[src/rtl/pc_next_unit.sv]
// Program-counter register and next-PC sequencer for the fetch path; optional delay slot under BRANCH_DELAY_SLOT_EN.
// Latency: redirect target on pc 1 cycle later (2 cycles with the delay slot); pc_plus4 is combinational.
// Backpressure: stall freezes pc, state and latched target and ignores redirects; FAULT is sticky until rst.
module pc_next_unit #(
    parameter int unsigned      WIDTH    = 32,
    parameter logic [WIDTH-1:0] RESET_PC = '0
) (
    input  logic             clk,
    input  logic             rst,
    input  logic             stall,
    input  logic             br_taken,
    input  logic [WIDTH-1:0] br_offset,
    input  logic             jmp,
    input  logic [25:0]      jmp_index,
    input  logic             jr,
    input  logic [WIDTH-1:0] jr_target,
    output logic [WIDTH-1:0] pc,
    output logic [WIDTH-1:0] pc_plus4,
    output logic             in_slot,
    output logic             fault
);

    localparam logic [WIDTH-1:0] PC_STEP = WIDTH'(4);

`ifdef BRANCH_DELAY_SLOT_EN
    typedef enum logic [1:0] {
        RUN   = 2'd0,
        SLOT  = 2'd1,
        FAULT = 2'd2
    } state_t;
`else
    typedef enum logic [1:0] {
        RUN   = 2'd0,
        FAULT = 2'd2
    } state_t;
`endif

    state_t           state_q;
    state_t           state_d;
    logic [WIDTH-1:0] pc_d;

    logic             redir_vld;
    logic [WIDTH-1:0] redir_tgt;
    logic             redir_misaligned;
    logic [WIDTH-1:0] br_tgt;
    logic [WIDTH-1:0] jmp_tgt;

`ifdef BRANCH_DELAY_SLOT_EN
    logic [WIDTH-1:0] lat_q;
    logic [WIDTH-1:0] lat_d;
`endif

    assign pc_plus4 = pc + PC_STEP;
    assign br_tgt   = pc_plus4 + br_offset;
    assign jmp_tgt  = {pc_plus4[WIDTH-1:28], jmp_index, 2'b00};

    // Priority jr > jmp > branch; only the winner's alignment matters.
    always_comb begin
        redir_vld = jr | jmp | br_taken;
        redir_tgt = br_tgt;
        if (jr) begin
            redir_tgt = jr_target;
        end else if (jmp) begin
            redir_tgt = jmp_tgt;
        end
        redir_misaligned = redir_vld & (|redir_tgt[1:0]);
    end

    always_comb begin
        state_d = state_q;
        pc_d    = pc;
`ifdef BRANCH_DELAY_SLOT_EN
        lat_d   = lat_q;
`endif
        case (state_q)
            RUN: begin
                if (!stall) begin
                    if (redir_misaligned) begin
                        state_d = FAULT;
                    end else if (redir_vld) begin
`ifdef BRANCH_DELAY_SLOT_EN
                        pc_d    = pc_plus4;
                        lat_d   = redir_tgt;
                        state_d = SLOT;
`else
                        pc_d    = redir_tgt;
`endif
                    end else begin
                        pc_d = pc_plus4;
                    end
                end
            end
`ifdef BRANCH_DELAY_SLOT_EN
            // Redirects seen during the slot are architecturally undefined and dropped.
            SLOT: begin
                if (!stall) begin
                    pc_d    = lat_q;
                    state_d = RUN;
                end
            end
`endif
            FAULT: begin
                state_d = FAULT;
            end
            default: begin
                state_d = FAULT;
            end
        endcase
    end

    always_ff @(posedge clk or posedge rst) begin
        if (rst) begin
            state_q <= RUN;
            pc      <= RESET_PC;
        end else begin
            state_q <= state_d;
            pc      <= pc_d;
        end
    end

`ifdef BRANCH_DELAY_SLOT_EN
    always_ff @(posedge clk or posedge rst) begin
        if (rst) begin
            lat_q <= '0;
        end else begin
            lat_q <= lat_d;
        end
    end

    assign in_slot = (state_q == SLOT);
`else
    assign in_slot = 1'b0;
`endif

    assign fault = (state_q == FAULT);

endmodule

[config.mk]
export PLATFORM = ihp-sg13g2
export DESIGN_NAME = pc_next_unit
export DESIGN_NICKNAME = d
export VERILOG_FILES = /design/src/rtl/pc_next_unit.sv
export SDC_FILE = /design/constraint.sdc
export NUM_CORES = 1
export LEC_CHECK = 0
export BUFFER_PORTS_ARGS = -buffer_cell sg13g2_buf_2
export CAP_MARGIN = 10
export CORE_ASPECT_RATIO = 1.4
export CORE_UTILIZATION = 45
export DETAILED_ROUTE_END_ITERATION = 6
export PLACE_DENSITY = 0.79
export SYNTH_ARGS = -nofsm -noshare
export SYNTH_HDL_FRONTEND = slang
export SYNTH_SLANG_ARGS = --single-unit
[constraint.sdc]
create_clock -name clk -period 9.8 [get_ports clk]
set_input_delay 1.47 -clock clk [delete_from_list [all_inputs] [get_ports clk]]
set_output_delay 1.47 -clock clk [all_outputs]
set_load 0.02 [all_outputs]
======== Yosys cells after proc, flatten, opt, wreduce, memory -nomap -nowiden ========
Index checks and enable logic that the tools add are counted.
operators by class
  add/sub/neg operators ................... 2
  multipliers ............................. 0
  div/mod/pow operators ................... 0
  order comparisons ....................... 0
  eq/ne operators ......................... 3
  shifts and indexed selects .............. 0
  mux-type cells .......................... 6
  bitwise operators ....................... 5
  reduce and logical (&&, ||, !) cells .... 4
operators with widths
  operator                 number
  $mux W32                 3
  $add A32 B3 Y32 const B  1
  $add A32 B32 Y32         1
  $mux W2                  3
  $ne A2 B2 Y1 const B     2
  $reduce_and A3 Y1        1
  $eq A2 B2 Y1 const B     1
  $logic_not A2 Y1         1
  $not A1 Y1               2
  $or A1 B1 Y1             2
  $reduce_and A2 Y1        1
  $reduce_or A2 Y1         1
  $and A1 B1 Y1            1
word-level totals
  register bits ........................... 34
  latch bits .............................. 0
  bits in writable memories ............... 0
  bits in read-only memories .............. 0
  output and inout bits ................... 66
  word-level logic and storage cells ...... 22
  memories kept ........................... 0

======== Depth between registers and ports, before layout ========
Gate-level depths: netlist of run 1.
  depth after elaboration ................. 9
  depth in mapped cells ................... 25
  gate-level depth less buffers ........... 20

======== Least setup slack after synthesis of run 1 ========
Ideal clock, no wire load.
  path type ............................... input port to flip-flop
  from .................................... input port br_offset[1]
  to ...................................... register pc[31]
  library setup time ...................... 0.127 ns
  arrival time ............................ 3.977 ns
  required time ........................... 9.673 ns
  path slack .............................. 5.695 ns
  stages .................................. 21
  buffers on the path ..................... 2
  path through ............................ buf_1 -> or2_1 -> a21oi_1 -> nand2_1 -> nand4_1 -> a21o_1 -> nand4_1 -> a21o_1 -> buf_1 -> o21ai_1 -> a21oi_1 -> or4_1 -> a221oi_1 -> nor3_1 -> o21ai_1 -> a21oi_1 -> a21o_1 -> o21ai_1 -> a21oi_1 -> or4_1 -> a22oi_1
on the way
  word-level cells in the longest chain between the ends .. 7
  elaborated cells between the ends (all ways) .. 8
  classes of those cells .................. 1 x add/sub; 3 x mux; 2 x bitwise; 2 x reduce/logical
ends and longest elaborated chain
  item                                line  source
  from (decl)                         12    input logic [WIDTH-1:0] br_offset,
  $add A32 B32 Y32 (*)                54    assign br_tgt = pc_plus4 + br_offset;
  $mux W32 (*)                        63    end else if (jmp) begin
  $mux W32 (*)                        61    if (jr) begin
  $reduce_or A2 Y1                    66    redir_misaligned = redir_vld & (|redir_tgt[1:0]);
  $and A1 B1 Y1                       66
  $not A1 Y1 (no source line)         n/a
  $reduce_and A3 Y1 (no source line)  n/a
  to (signal assigned)                117   pc <= pc_d;
  to (decl)                           17    output logic [WIDTH-1:0] pc,
Mark *: on every way between the ends. The rest lies on a longest branch, timed or not.
A chain may end at the register's enable or synchronous reset.

======== Worst setup path after layout of run 1 ========
  from .................................... register pc[9]
  to ...................................... output port pc_plus4[31]
on the way
  word-level cells in the longest chain between the ends .. 1
ends and longest elaborated chain
  item             line  source
  $add A32 B3 Y32  53    assign pc_plus4 = pc + PC_STEP;
  to (decl)        18    output logic [WIDTH-1:0] pc_plus4,
No other way between the ends.

==> run_results.csv, run 1 <==
group,metric,value,unit
critical_path,cp_data_arrival_time,3.10,ns
placed_design,hpwl,23000,um
die,num_rows,47,
clock_network,path_clk_slew,0.03,ns
critical_path,path_buf_inv,1,
critical_path,critPathTopFamily,"simple AND/OR/NAND/NOR gates",
route,route.detailed.wl_per_inst,25.6,um
final_layout,final_common_cell,"buf_2",
route,wirelength,27700,um
final_layout,nets,1175,
timing,max_freq,0.219,GHz
route,dr.pass1.iters,4,
die,fp.dieW,163,um
die,ios,162,
timing,grt_setup_unrepaired,"no",
clock_network,cts_resized,0,
synth,syn-num-nets,1025,
final_layout,synthToLayoutAreaGrowth,13.5,%
final_layout,drive_gt1_share,16.1,%
timing,period_needed,4.57,ns
timing,worst_pin_slew,0.667,ns
timing,worst_slack,5.23,ns
synth,synth_area_per_cell,11.1,um2
timing,slew_viol_final,0,
synth,muxShareOfSynthArea,2.80,%
synth,yosys.area_share.simple,28.6,%
route,route.detailed.drc,0,
timing,finalSetupViolCount,0,
synth,ys_types,32,
timing,fin_skew,0.00262,ns
critical_path,crit_slowest_cell,"nor4_2",
critical_path,crit_required,8.33,ns
pwr,powerDensity,70.7,nW/um2
flow_run,maxCapViolCount,0,
clock_network,holdBufCountCts,0,
die,die_y,214,um
timing,hold_viol,0,
critical_path,path_cells,"nand4_1, nor4_2, and2_1, nand3_1, nor2_1, and4_1, and3_1, and2_1, nand3_1, nor2_1, xnor2_1, buf_2",
synth,ys_top_cells_by_area,"dfrbpq_1, o21ai_1, xnor2_1",
timing,finalSetupTns,0,ns
die,nWellTaps,0,
worst_hold_path,holdCritPathClass,"flop to flop",
clock_network,clock_sink_count,33,
placed_design,io_buffers,160,
die,start_util,45.6,%
synth,synthXorXnorAreaFrac,12.2,%
synth,synth_cells,929,
synth,yosysTopAreaCell,"dfrbpq_1",
critical_path,path_max_fanout,8,
die,dieArea,35000,um2
grt,grt_pass1_vias,6651,
placed_design,gp_congestion,0.580,
final_layout,diodes,0,
critical_path,slowest_delay,0.44,ns
synth,synth-seq-cells,33,
run_status,status,"completed",
route,via_per_inst,6.42,
clock_network,root_buffer,"buf_8",
die,coreArea,22700,um2
final_layout,final_util,51.8,%
critical_path,endpoint_kind,"output pin",
synth,syn-cell-area,10400,um2
route,drtAntennaViolNets,0,
grt,grt_first_pass_wirelength,42700,um
timing,finalCritPeriodShare,46.6,%
final_layout,final_cell_mix,"buf_2, o21ai_1, nand2_1",
clock_network,cts_setup_buffers,0,
synth,synth_top_area_share,15.6,%
clock_network,clkLatencyLatePin,0.17,ns
grt,antenna_found_initial,0,
clock_network,numCtsBuffers,9,
synth,synth_comb_area_leader,"compound AO/OA/AOI/OAI gates",
grt,grt_max_degree,9,
clock_network,tritoncts,"done",
clock_network,clockBufferDepth,2,
route,route.vias.total,6959,
critical_path,crit_path_start_kind,"flop",
timing,drv_fanout,0,
grt,grt_usage,10.5,%
route,drt-initial-drc-count,626,
pwr,p_leak,728,nW
critical_path,path_class,"flop to output pin",
grt,grt.overflow.total,0,
clock_network,htreeDepth,3,
pwr,peakVddDrop,0.00236,V
synth,yosys_warnings,1,
synth,synth_compound_area_share,29.2,%
timing,relSlewSlack,73.4,%
placed_design,dp_worst_setup_slack,5.18,ns
synth,yosysSeqAreaShare,15.6,%
==> sequential cells by signal, summed over array words and instances, names as in the netlist <==
register	cells
pc	32
state_q	1
==> report_power, final <==
part           internal [mW]  switching [mW]  total (mW)
combinational          0.188           0.289       0.477
sequential             0.215          0.0231       0.238
clock                 0.0695          0.0450       0.115
total                  0.473           0.357       0.831
==> final timing paths <==
kind / to / slack [ns] / cells after the start / start
max: pc_plus4[31] / 5.23 / 12 / pc[9]
min: state_q[1] / 0.32 / 1 / state_q[1]
max reg2reg: pc[30] / 5.89 / 22 / pc[5]
min reg2reg: state_q[1] / 0.32 / 1 / state_q[1]
max in group asynchronous: pc[13] / 7.51 / 4 / rst
min in group asynchronous: pc[31] / 1.72 / 2 / rst
==> final cells by class <==
type | instances | area (um2)
tie cells | 1 | 7.26
clock buffers | 9 | 212
repair buffers | 240 | 2030
clock inverters | 7 | 38.1
flip-flops and latches | 33 | 1620
multi-input cells | 739 | 7540
fillers | 1437 | 10900
inverters | 55 | 299
==> worst reg2reg max path, stage delays in order, from the launching register on <==
cell,delay [ns]
dfrbpq_1,0.27
nand4_1,0.28
buf_1,0.22
buf_1,0.17
nor3_1,0.22
a21o_1,0.17
nand3_1,0.11
a221oi_1,0.29
and3_1,0.19
a22oi_1,0.06
nand2_1,0.10
a21o_1,0.16
a221oi_1,0.13
nor3_2,0.19
o21ai_1,0.12
a221oi_1,0.20
a21o_1,0.16
a22oi_1,0.09
o21ai_1,0.16
and2_1,0.12
mux2_1,0.16
a21o_1,0.12
o21ai_1,0.10
==> cells by family after synthesis <==
kind of cell           Yosys count
AND/OR/NAND/NOR                337
AO/OA/AOI/OAI                  299
buffers and inverters          156
XOR/XNOR                        87
flip-flops                      33
multiplexers                    16
other                            1
==> stage by stage <==
step | instance area [um2] | hold WS (ns) | cells | total power, mW
6_report | 11800 | 0.316 | 1084 | 0.831
5_1_grt | 11800 | 0.337 | 1084 | 0.888
4_1_cts | 11800 | 0.315 | 1084 | 0.830
3_3_place_gp | 11500 | 0.284 | 1068 | 0.709
3_5_place_dp | 11500 | 0.307 | 1068 | 0.713
2_1_floorplan | 10400 | 0.347 | 929 | 0.585
==> routing by layer <==
metal | wire length, um | share of wire (%) | vias to the layer above | GRT usage, %
Metal5 | 0 | 0 | - | 0
Metal3 | 12300 | 45 | 230 | 16.3
Metal2 | 14000 | 51 | 3187 | 26.6
Metal4 | 1360 | 4.9 | 0 | 0.196
Metal1 | - | - | 3542 | -
==> synthesized netlist by cell type <==
library cell / count
a21o_1: 29
a21oi_1: 79
a221oi_1: 23
a22oi_1: 47
and2_1: 22
and3_1: 7
and4_1: 3
buf_1: 84
buf_2: 6
buf_4: 4
buf_8: 7
dfrbpq_1: 33
inv_1: 55
mux2_1: 16
nand2_1: 96
nand2b_1: 19
nand3_1: 22
nand3b_1: 2
nand4_1: 17
nor2_1: 79
nor2b_1: 8
nor3_1: 25
nor3_2: 2
nor4_1: 10
nor4_2: 4
o21ai_1: 121
or2_1: 7
or3_1: 9
or4_1: 5
tielo: 1
xnor2_1: 68
xor2_1: 19
Power figures use the tool's default switching activity.
==> run 2, diff against run 1 <==
- ABC_AREA: unset -> 1
- PLACE_DENSITY: 0.79 -> 0.86
- clock period: 9.8 -> 3.8 ns (I/O delays scaled with it)
==> run_results.csv, run 2 <==
group,metric,value,unit
run_status,status,"completed",
critical_path,path_class,"flop to output pin",
critical_path,startpoint,"pc[3]",
clock_network,clock_sink_count,33,
flow_run,maxCapViolCount,0,
pwr,p_leak,448,nW
final_layout,drive_gt1_share,23.1,%
timing,max_freq,0.275,GHz
final_layout,diodes,0,
final_layout,largest_register_ffs,32,
synth,yosys.area_share.simple,32.9,%
critical_path,r2r_setup_slack,0.23,ns
clock_network,root_buffer,"buf_8",
grt,grt.overflow.total,0,
grt,grt_first_pass_wirelength,30600,um
die,start_util,45.6,%
route,route.detailed.drc,0,
final_layout,final_common_cell,"buf_2",
final_layout,nets,977,
critical_path,rr_startpoint,"pc[3]",
synth,synth_compound_area_share,25.2,%
die,die_y,184,um
synth,yosysTopAreaCell,"dfrbpq_1",
timing,holdWs,0.304,ns
timing,finalCritPeriodShare,95.8,%
clock_network,path_clk_slew,0.03,ns
critical_path,r2r_end,"pc[31]",
final_layout,final_cell_mix,"buf_2, nand2_1, inv_1",
route,topRoutingLayerUsed,"Metal5",
die,num_rows,39,
grt,grt_max_degree,9,
route,wirelength,20300,um
timing,slew_viol_final,0,
synth,syn-num-nets,775,
die,coreArea,15600,um2
synth,ys_top_cells_by_area,"dfrbpq_1, nand2_1, o21ai_1",
die,ios,162,
timing,hold_viol,0,
synth,synth_comb_area_leader,"simple AND/OR/NAND/NOR gates",
synth,synth_area_per_cell,10.5,um2
synth,yosys_most_used_dff,"dfrbpq_1",
clock_network,tritoncts,"done",
critical_path,crit_required,3.23,ns
clock_network,numCtsBuffers,9,
synth,synth_top_area_share,22.7,%
route,drt-initial-drc-count,371,
synth,synthTopCellsByCount,"nand2_1, inv_1, o21ai_1",
critical_path,endpoint_kind,"output pin",
synth,yosys_warnings,1,
grt,grt_pass1_vias,4719,
placed_design,io_buffers,160,
timing,relSlewSlack,89.7,%
synth,syn-cell-area,7130,um2
pwr,powerDensity,129,nW/um2
die,nWellTaps,0,
final_layout,synthToLayoutAreaGrowth,27.1,%
die,dieArea,26000,um2
clock_network,clockBufferDepth,2,
synth,yosysMostFrequentCell,"nand2_1",
critical_path,crit_path_start_kind,"flop",
placed_design,gp_congestion,0.585,
clock_network,holdBufCountCts,0,
pwr,peakVddDrop,0.00305,V
synth,synthXorXnorAreaFrac,8.14,%
synth,synth_cells,679,
route,via_per_inst,5.63,
timing,worst_pin_slew,0.258,ns
route,wl_metal2,11000,um
pwr,power,1.17,mW
clock_network,clkLatencyLatePin,0.17,ns
route,wl_metal3,7980,um
placed_design,hpwl,16900,um
critical_path,crit_path_end,"pc_plus4[31]",
timing,fin_skew,0.00410,ns
grt,antenna_found_initial,0,
timing,period_needed,3.64,ns
critical_path,reg2reg_depth,31,
route,dr.pass1.iters,4,
synth,ys_types,27,
synth,muxShareOfSynthArea,0,%
worst_hold_path,holdCritPathClass,"flop to flop",
clock_network,htreeDepth,3,
final_layout,regMostFlops,"pc",
route,route.vias.total,4990,
timing,finalSetupViolCount,0,
timing,drv_fanout,0,
route,route.metal4.wl,1260,um
synth,synth-seq-cells,33,
route,route.detailed.wl_per_inst,22.9,um
grt,grt_usage,10.4,%
synth,yosysSeqAreaShare,22.7,%
critical_path,cp_data_arrival_time,3.07,ns
die,fp.dieW,141,um
critical_path,path_max_fanout,4,
final_layout,largest_registers,"pc x32, state_q x1",
route,drtAntennaViolNets,0,
-- run 2: changes by cell type after synthesis, moves of 21 or more --
cell / before / now
a221oi_1: 23 / 0
inv_1: 55 / 102
buf_1: 84 / 29
o21ai_1: 121 / 85
xnor2_1: 68 / 28
nor2_1: 79 / 52
nor3_1: 25 / 4
a22oi_1: 47 / 10
-- run 2: area by class of cell --
cell class | instances | area [um2]
Inverter | 104 | 570
Clock buffer | 9 | 212
Timing Repair Buffer | 220 | 1890
Sequential cell | 33 | 1620
Fill cell | 951 | 6580
Tie cell | 1 | 7.26
Multi-Input combinational cell | 512 | 4720
Clock inverter | 7 | 38.1
-- run 2: per-stage QoR --
step                      area (um2)  utilization [%]  setup WS [ns]  TNS (ns)  cells
final                           9060             57.9          0.159         0    886
after global routing            9060             57.9        -0.0335   -0.0583    886
after CTS                       8930             57.1         0.0529         0    868
after detailed placement        8660             55.4          0.137         0    850
after global placement          8660             55.4          0.317         0    850
after floorplan                 7130                -          0.405         0    679
-- run 2: kinds of logic (layout without fill, tap and decap cells) --
family / Yosys count / count (layout)
simple gates: 282 / 282
compound gates: 190 / 190
buf+inv: 133 / 340
xor+xnor: 40 / 40
flops: 33 / 33
other cells: 1 / 1
-- run 2: where the power goes --
part | internal, mW | switching [mW]
clock network | 0.179 | 0.110
registers | 0.475 | 0.0156
logic | 0.159 | 0.233
-- run 2: worst min-delay path by stage --
stage | startpoint | to | slack [ns] | cells after the start
floorplan | state_q[1] | state_q[1] | 0.33 | 2
global placement | state_q[1] | state_q[1] | 0.29 | 2
detailed placement | state_q[1] | state_q[1] | 0.30 | 2
CTS | state_q[1] | state_q[1] | 0.30 | 2
global route | state_q[1] | state_q[1] | 0.31 | 2
finish | state_q[1] | state_q[1] | 0.30 | 2
-- run 2: critical path, cell delays in order (launching register included) --
cell      delay (ns)
dfrbpq_1        0.21
nand3_1         0.14
nor2_2          0.14
nand4_1         0.16
nor2_2          0.10
nand2_2         0.08
nor2_2          0.09
nand2_2         0.08
nor2_2          0.09
nand2_2         0.08
nor2_2          0.09
nand3_1         0.13
nor2_2          0.10
nand2_2         0.07
nor2_2          0.09
nand3_1         0.17
nor3_2          0.19
nand2_2         0.11
nor2_2          0.10
nand3_1         0.17
nor2_2          0.10
nand2_1         0.08
xnor2_1         0.17
buf_2           0.15
-- run 2: routing by layer --
metal,up-vias,GRT usage (%)
Metal2,2177,27.9
Metal1,2602,-
Metal4,2,0.405
Metal5,-,0
Metal3,209,14.8
-- run 2: what timing repair did --
item | CTS | global route
pin swaps | 2 | 8
endpoints found under the setup margin | 2 | 8
setup buffers | 2 | 18
gates resized for setup | 0 | 1
==> run 3, diff against run 2 <==
- PLACE_DENSITY: 0.86 -> 0.83
- clock period: 3.8 -> 4.5 ns (I/O delays scaled with it)
==> run_results.csv, run 3 (synthesized netlist as in run 2, its figures left out) <==
group,metric,value,unit
route,route.vias.total,4844,
critical_path,endpoint_kind,"output pin",
clock_network,cts_resized,0,
route,route.detailed.drc,0,
timing,period_needed,3.97,ns
timing,finalSetupViolCount,0,
die,coreArea,15600,um2
clock_network,clockBufferDepth,2,
timing,hold_viol,0,
timing,fin_skew,0.00427,ns
route,drtAntennaViolNets,0,
grt,grt_pass1_vias,4750,
critical_path,path_class,"flop to output pin",
timing,finalSetupTns,0,ns
final_layout,largest_registers,"pc x32, state_q x1",
final_layout,final_common_cell,"buf_2",
route,wirelength,19200,um
grt,grt.overflow.total,0,
critical_path,cpMostUsedCell,"nor2_2",
final_layout,drive_gt1_share,23.5,%
die,start_util,45.6,%
critical_path,path_buf_inv,1,
pwr,powerDensity,111,nW/um2
clock_network,htreeDepth,3,
placed_design,gp_congestion,0.566,
timing,max_freq,0.252,GHz
timing,drv_fanout,0,
critical_path,crit_slowest_cell,"nand4_1",
critical_path,critPathTopFamily,"simple AND/OR/NAND/NOR gates",
timing,grt_setup_unrepaired,"no",
timing,finalCritPeriodShare,88.2,%
die,dieArea,26000,um2
run_status,status,"completed",
critical_path,crit_path_start_kind,"flop",
clock_network,tritoncts,"done",
timing,worst_slack,0.533,ns
grt,grt_max_degree,9,
route,via_per_inst,5.61,
placed_design,placedCellCount,847,
pwr,p_leak,448,nW
route,dr.pass1.iters,5,
critical_path,cp_data_arrival_time,3.29,ns
final_layout,final_cell_mix,"buf_2, nand2_1, inv_1",
critical_path,crit_required,3.83,ns
clock_network,numCtsBuffers,9,
timing,slew_viol_final,0,
placed_design,hpwl,16400,um
worst_hold_path,holdCritPathClass,"flop to flop",
grt,grt_usage,10.1,%
die,fp.dieW,141,um
critical_path,path_cells,"nand3_1, nor2_2, nand4_1, nor2_2, nand2_2, nor2_2, nand2_2, nor2_2, nand2_2, nor2_2, nand3_1, nor2_2, nand2_2, nor2_2, nand3_1, nor3_2, nand2_2, nor2_2, nand3_1, nor2_2, nand2_1, xnor2_1, buf_2",
die,ios,162,
clock_network,root_buffer,"buf_8",
die,num_rows,39,
route,drt-initial-drc-count,274,
die,die_y,184,um
final_layout,nets,954,
critical_path,path_max_fanout,5,
grt,antenna_found_initial,0,
final_layout,fin_cells,863,
final_layout,largest_register_ffs,32,
clock_network,path_clk_slew,0.03,ns
clock_network,cts_setup_buffers,0,
grt,grt_first_pass_wirelength,30100,um
clock_network,holdBufCountCts,0,
clock_network,clock_sink_count,33,
final_layout,diodes,0,
placed_design,io_buffers,160,
route,route.detailed.wl_per_inst,22.3,um
timing,worst_pin_slew,0.231,ns
die,nWellTaps,0,
clock_network,clkLatencyLatePin,0.17,ns
final_layout,synthToLayoutAreaGrowth,24.7,%
placed_design,dp_worst_setup_slack,0.713,ns
pwr,peakVddDrop,0.00137,V
timing,relSlewSlack,90.8,%
critical_path,slowest_delay,0.23,ns
final_layout,regMostFlops,"pc",
flow_run,maxCapViolCount,0,
run 3: changes by cell type in the layout (fill, tap and decap cells not counted), sizes merged:
cell / change
buf: -23
run 3: area by class of cell:
cell class	count	area, um2
fill	1035	6750
clock buffer	9	212
clock inverter	7	38.1
inverter	104	570
tie	1	7.26
multi-input combinational	512	4720
sequential	33	1620
timing repair buffer	197	1720
run 3: worst paths after layout:
check / startpoint / end / slack [ns] / cells past startpoint
worst max-delay path: pc[2] / pc_plus4[31] / 0.53 / 23
worst min-delay path: state_q[1] / state_q[1] / 0.32 / 2
worst max register to register: pc[2] / pc[31] / 0.82 / 29
worst min register to register: state_q[1] / state_q[1] / 0.32 / 2
max in group asynchronous: rst / pc[14] / 3.06 / 4
min in group asynchronous: rst / pc[26] / 0.89 / 2
run 3: stage by stage:
stage	utilization, %	power, mW	hold WS (ns)	cell area (um2)
4_1_cts	56.8	0.990	0.314	8890
6_report	56.8	0.987	0.315	8890
5_1_grt	56.8	1.04	0.340	8890
3_5_place_dp	55.2	0.740	0.298	8640
2_1_floorplan	-	0.631	0.328	7130
3_3_place_gp	55.2	0.735	0.290	8640
run 3: worst min-delay path, cell delays in order, from the launching register on:
cell,delay (ns)
dfrbpq_1,0.18
inv_1,0.04
o21ai_1,0.05
run 3: power breakdown:
group	internal [mW]	switching, mW
Sequential	0.401	0.0132
Clock	0.151	0.0962
Combinational	0.132	0.193
Total	0.684	0.302
run 3: metal layers:
| metal | vias to the layer above | wire length, um | part of all wire [%] | global-route usage (%) |
|---|---|---|---|---|
| Metal5 | - | 0 | 0 | 0 |
| Metal4 | 0 | 806 | 4.2 | 0.0705 |
| Metal3 | 140 | 7430 | 39 | 14.1 |
| Metal2 | 2144 | 11000 | 57 | 27.7 |
| Metal1 | 2560 | - | - | - |
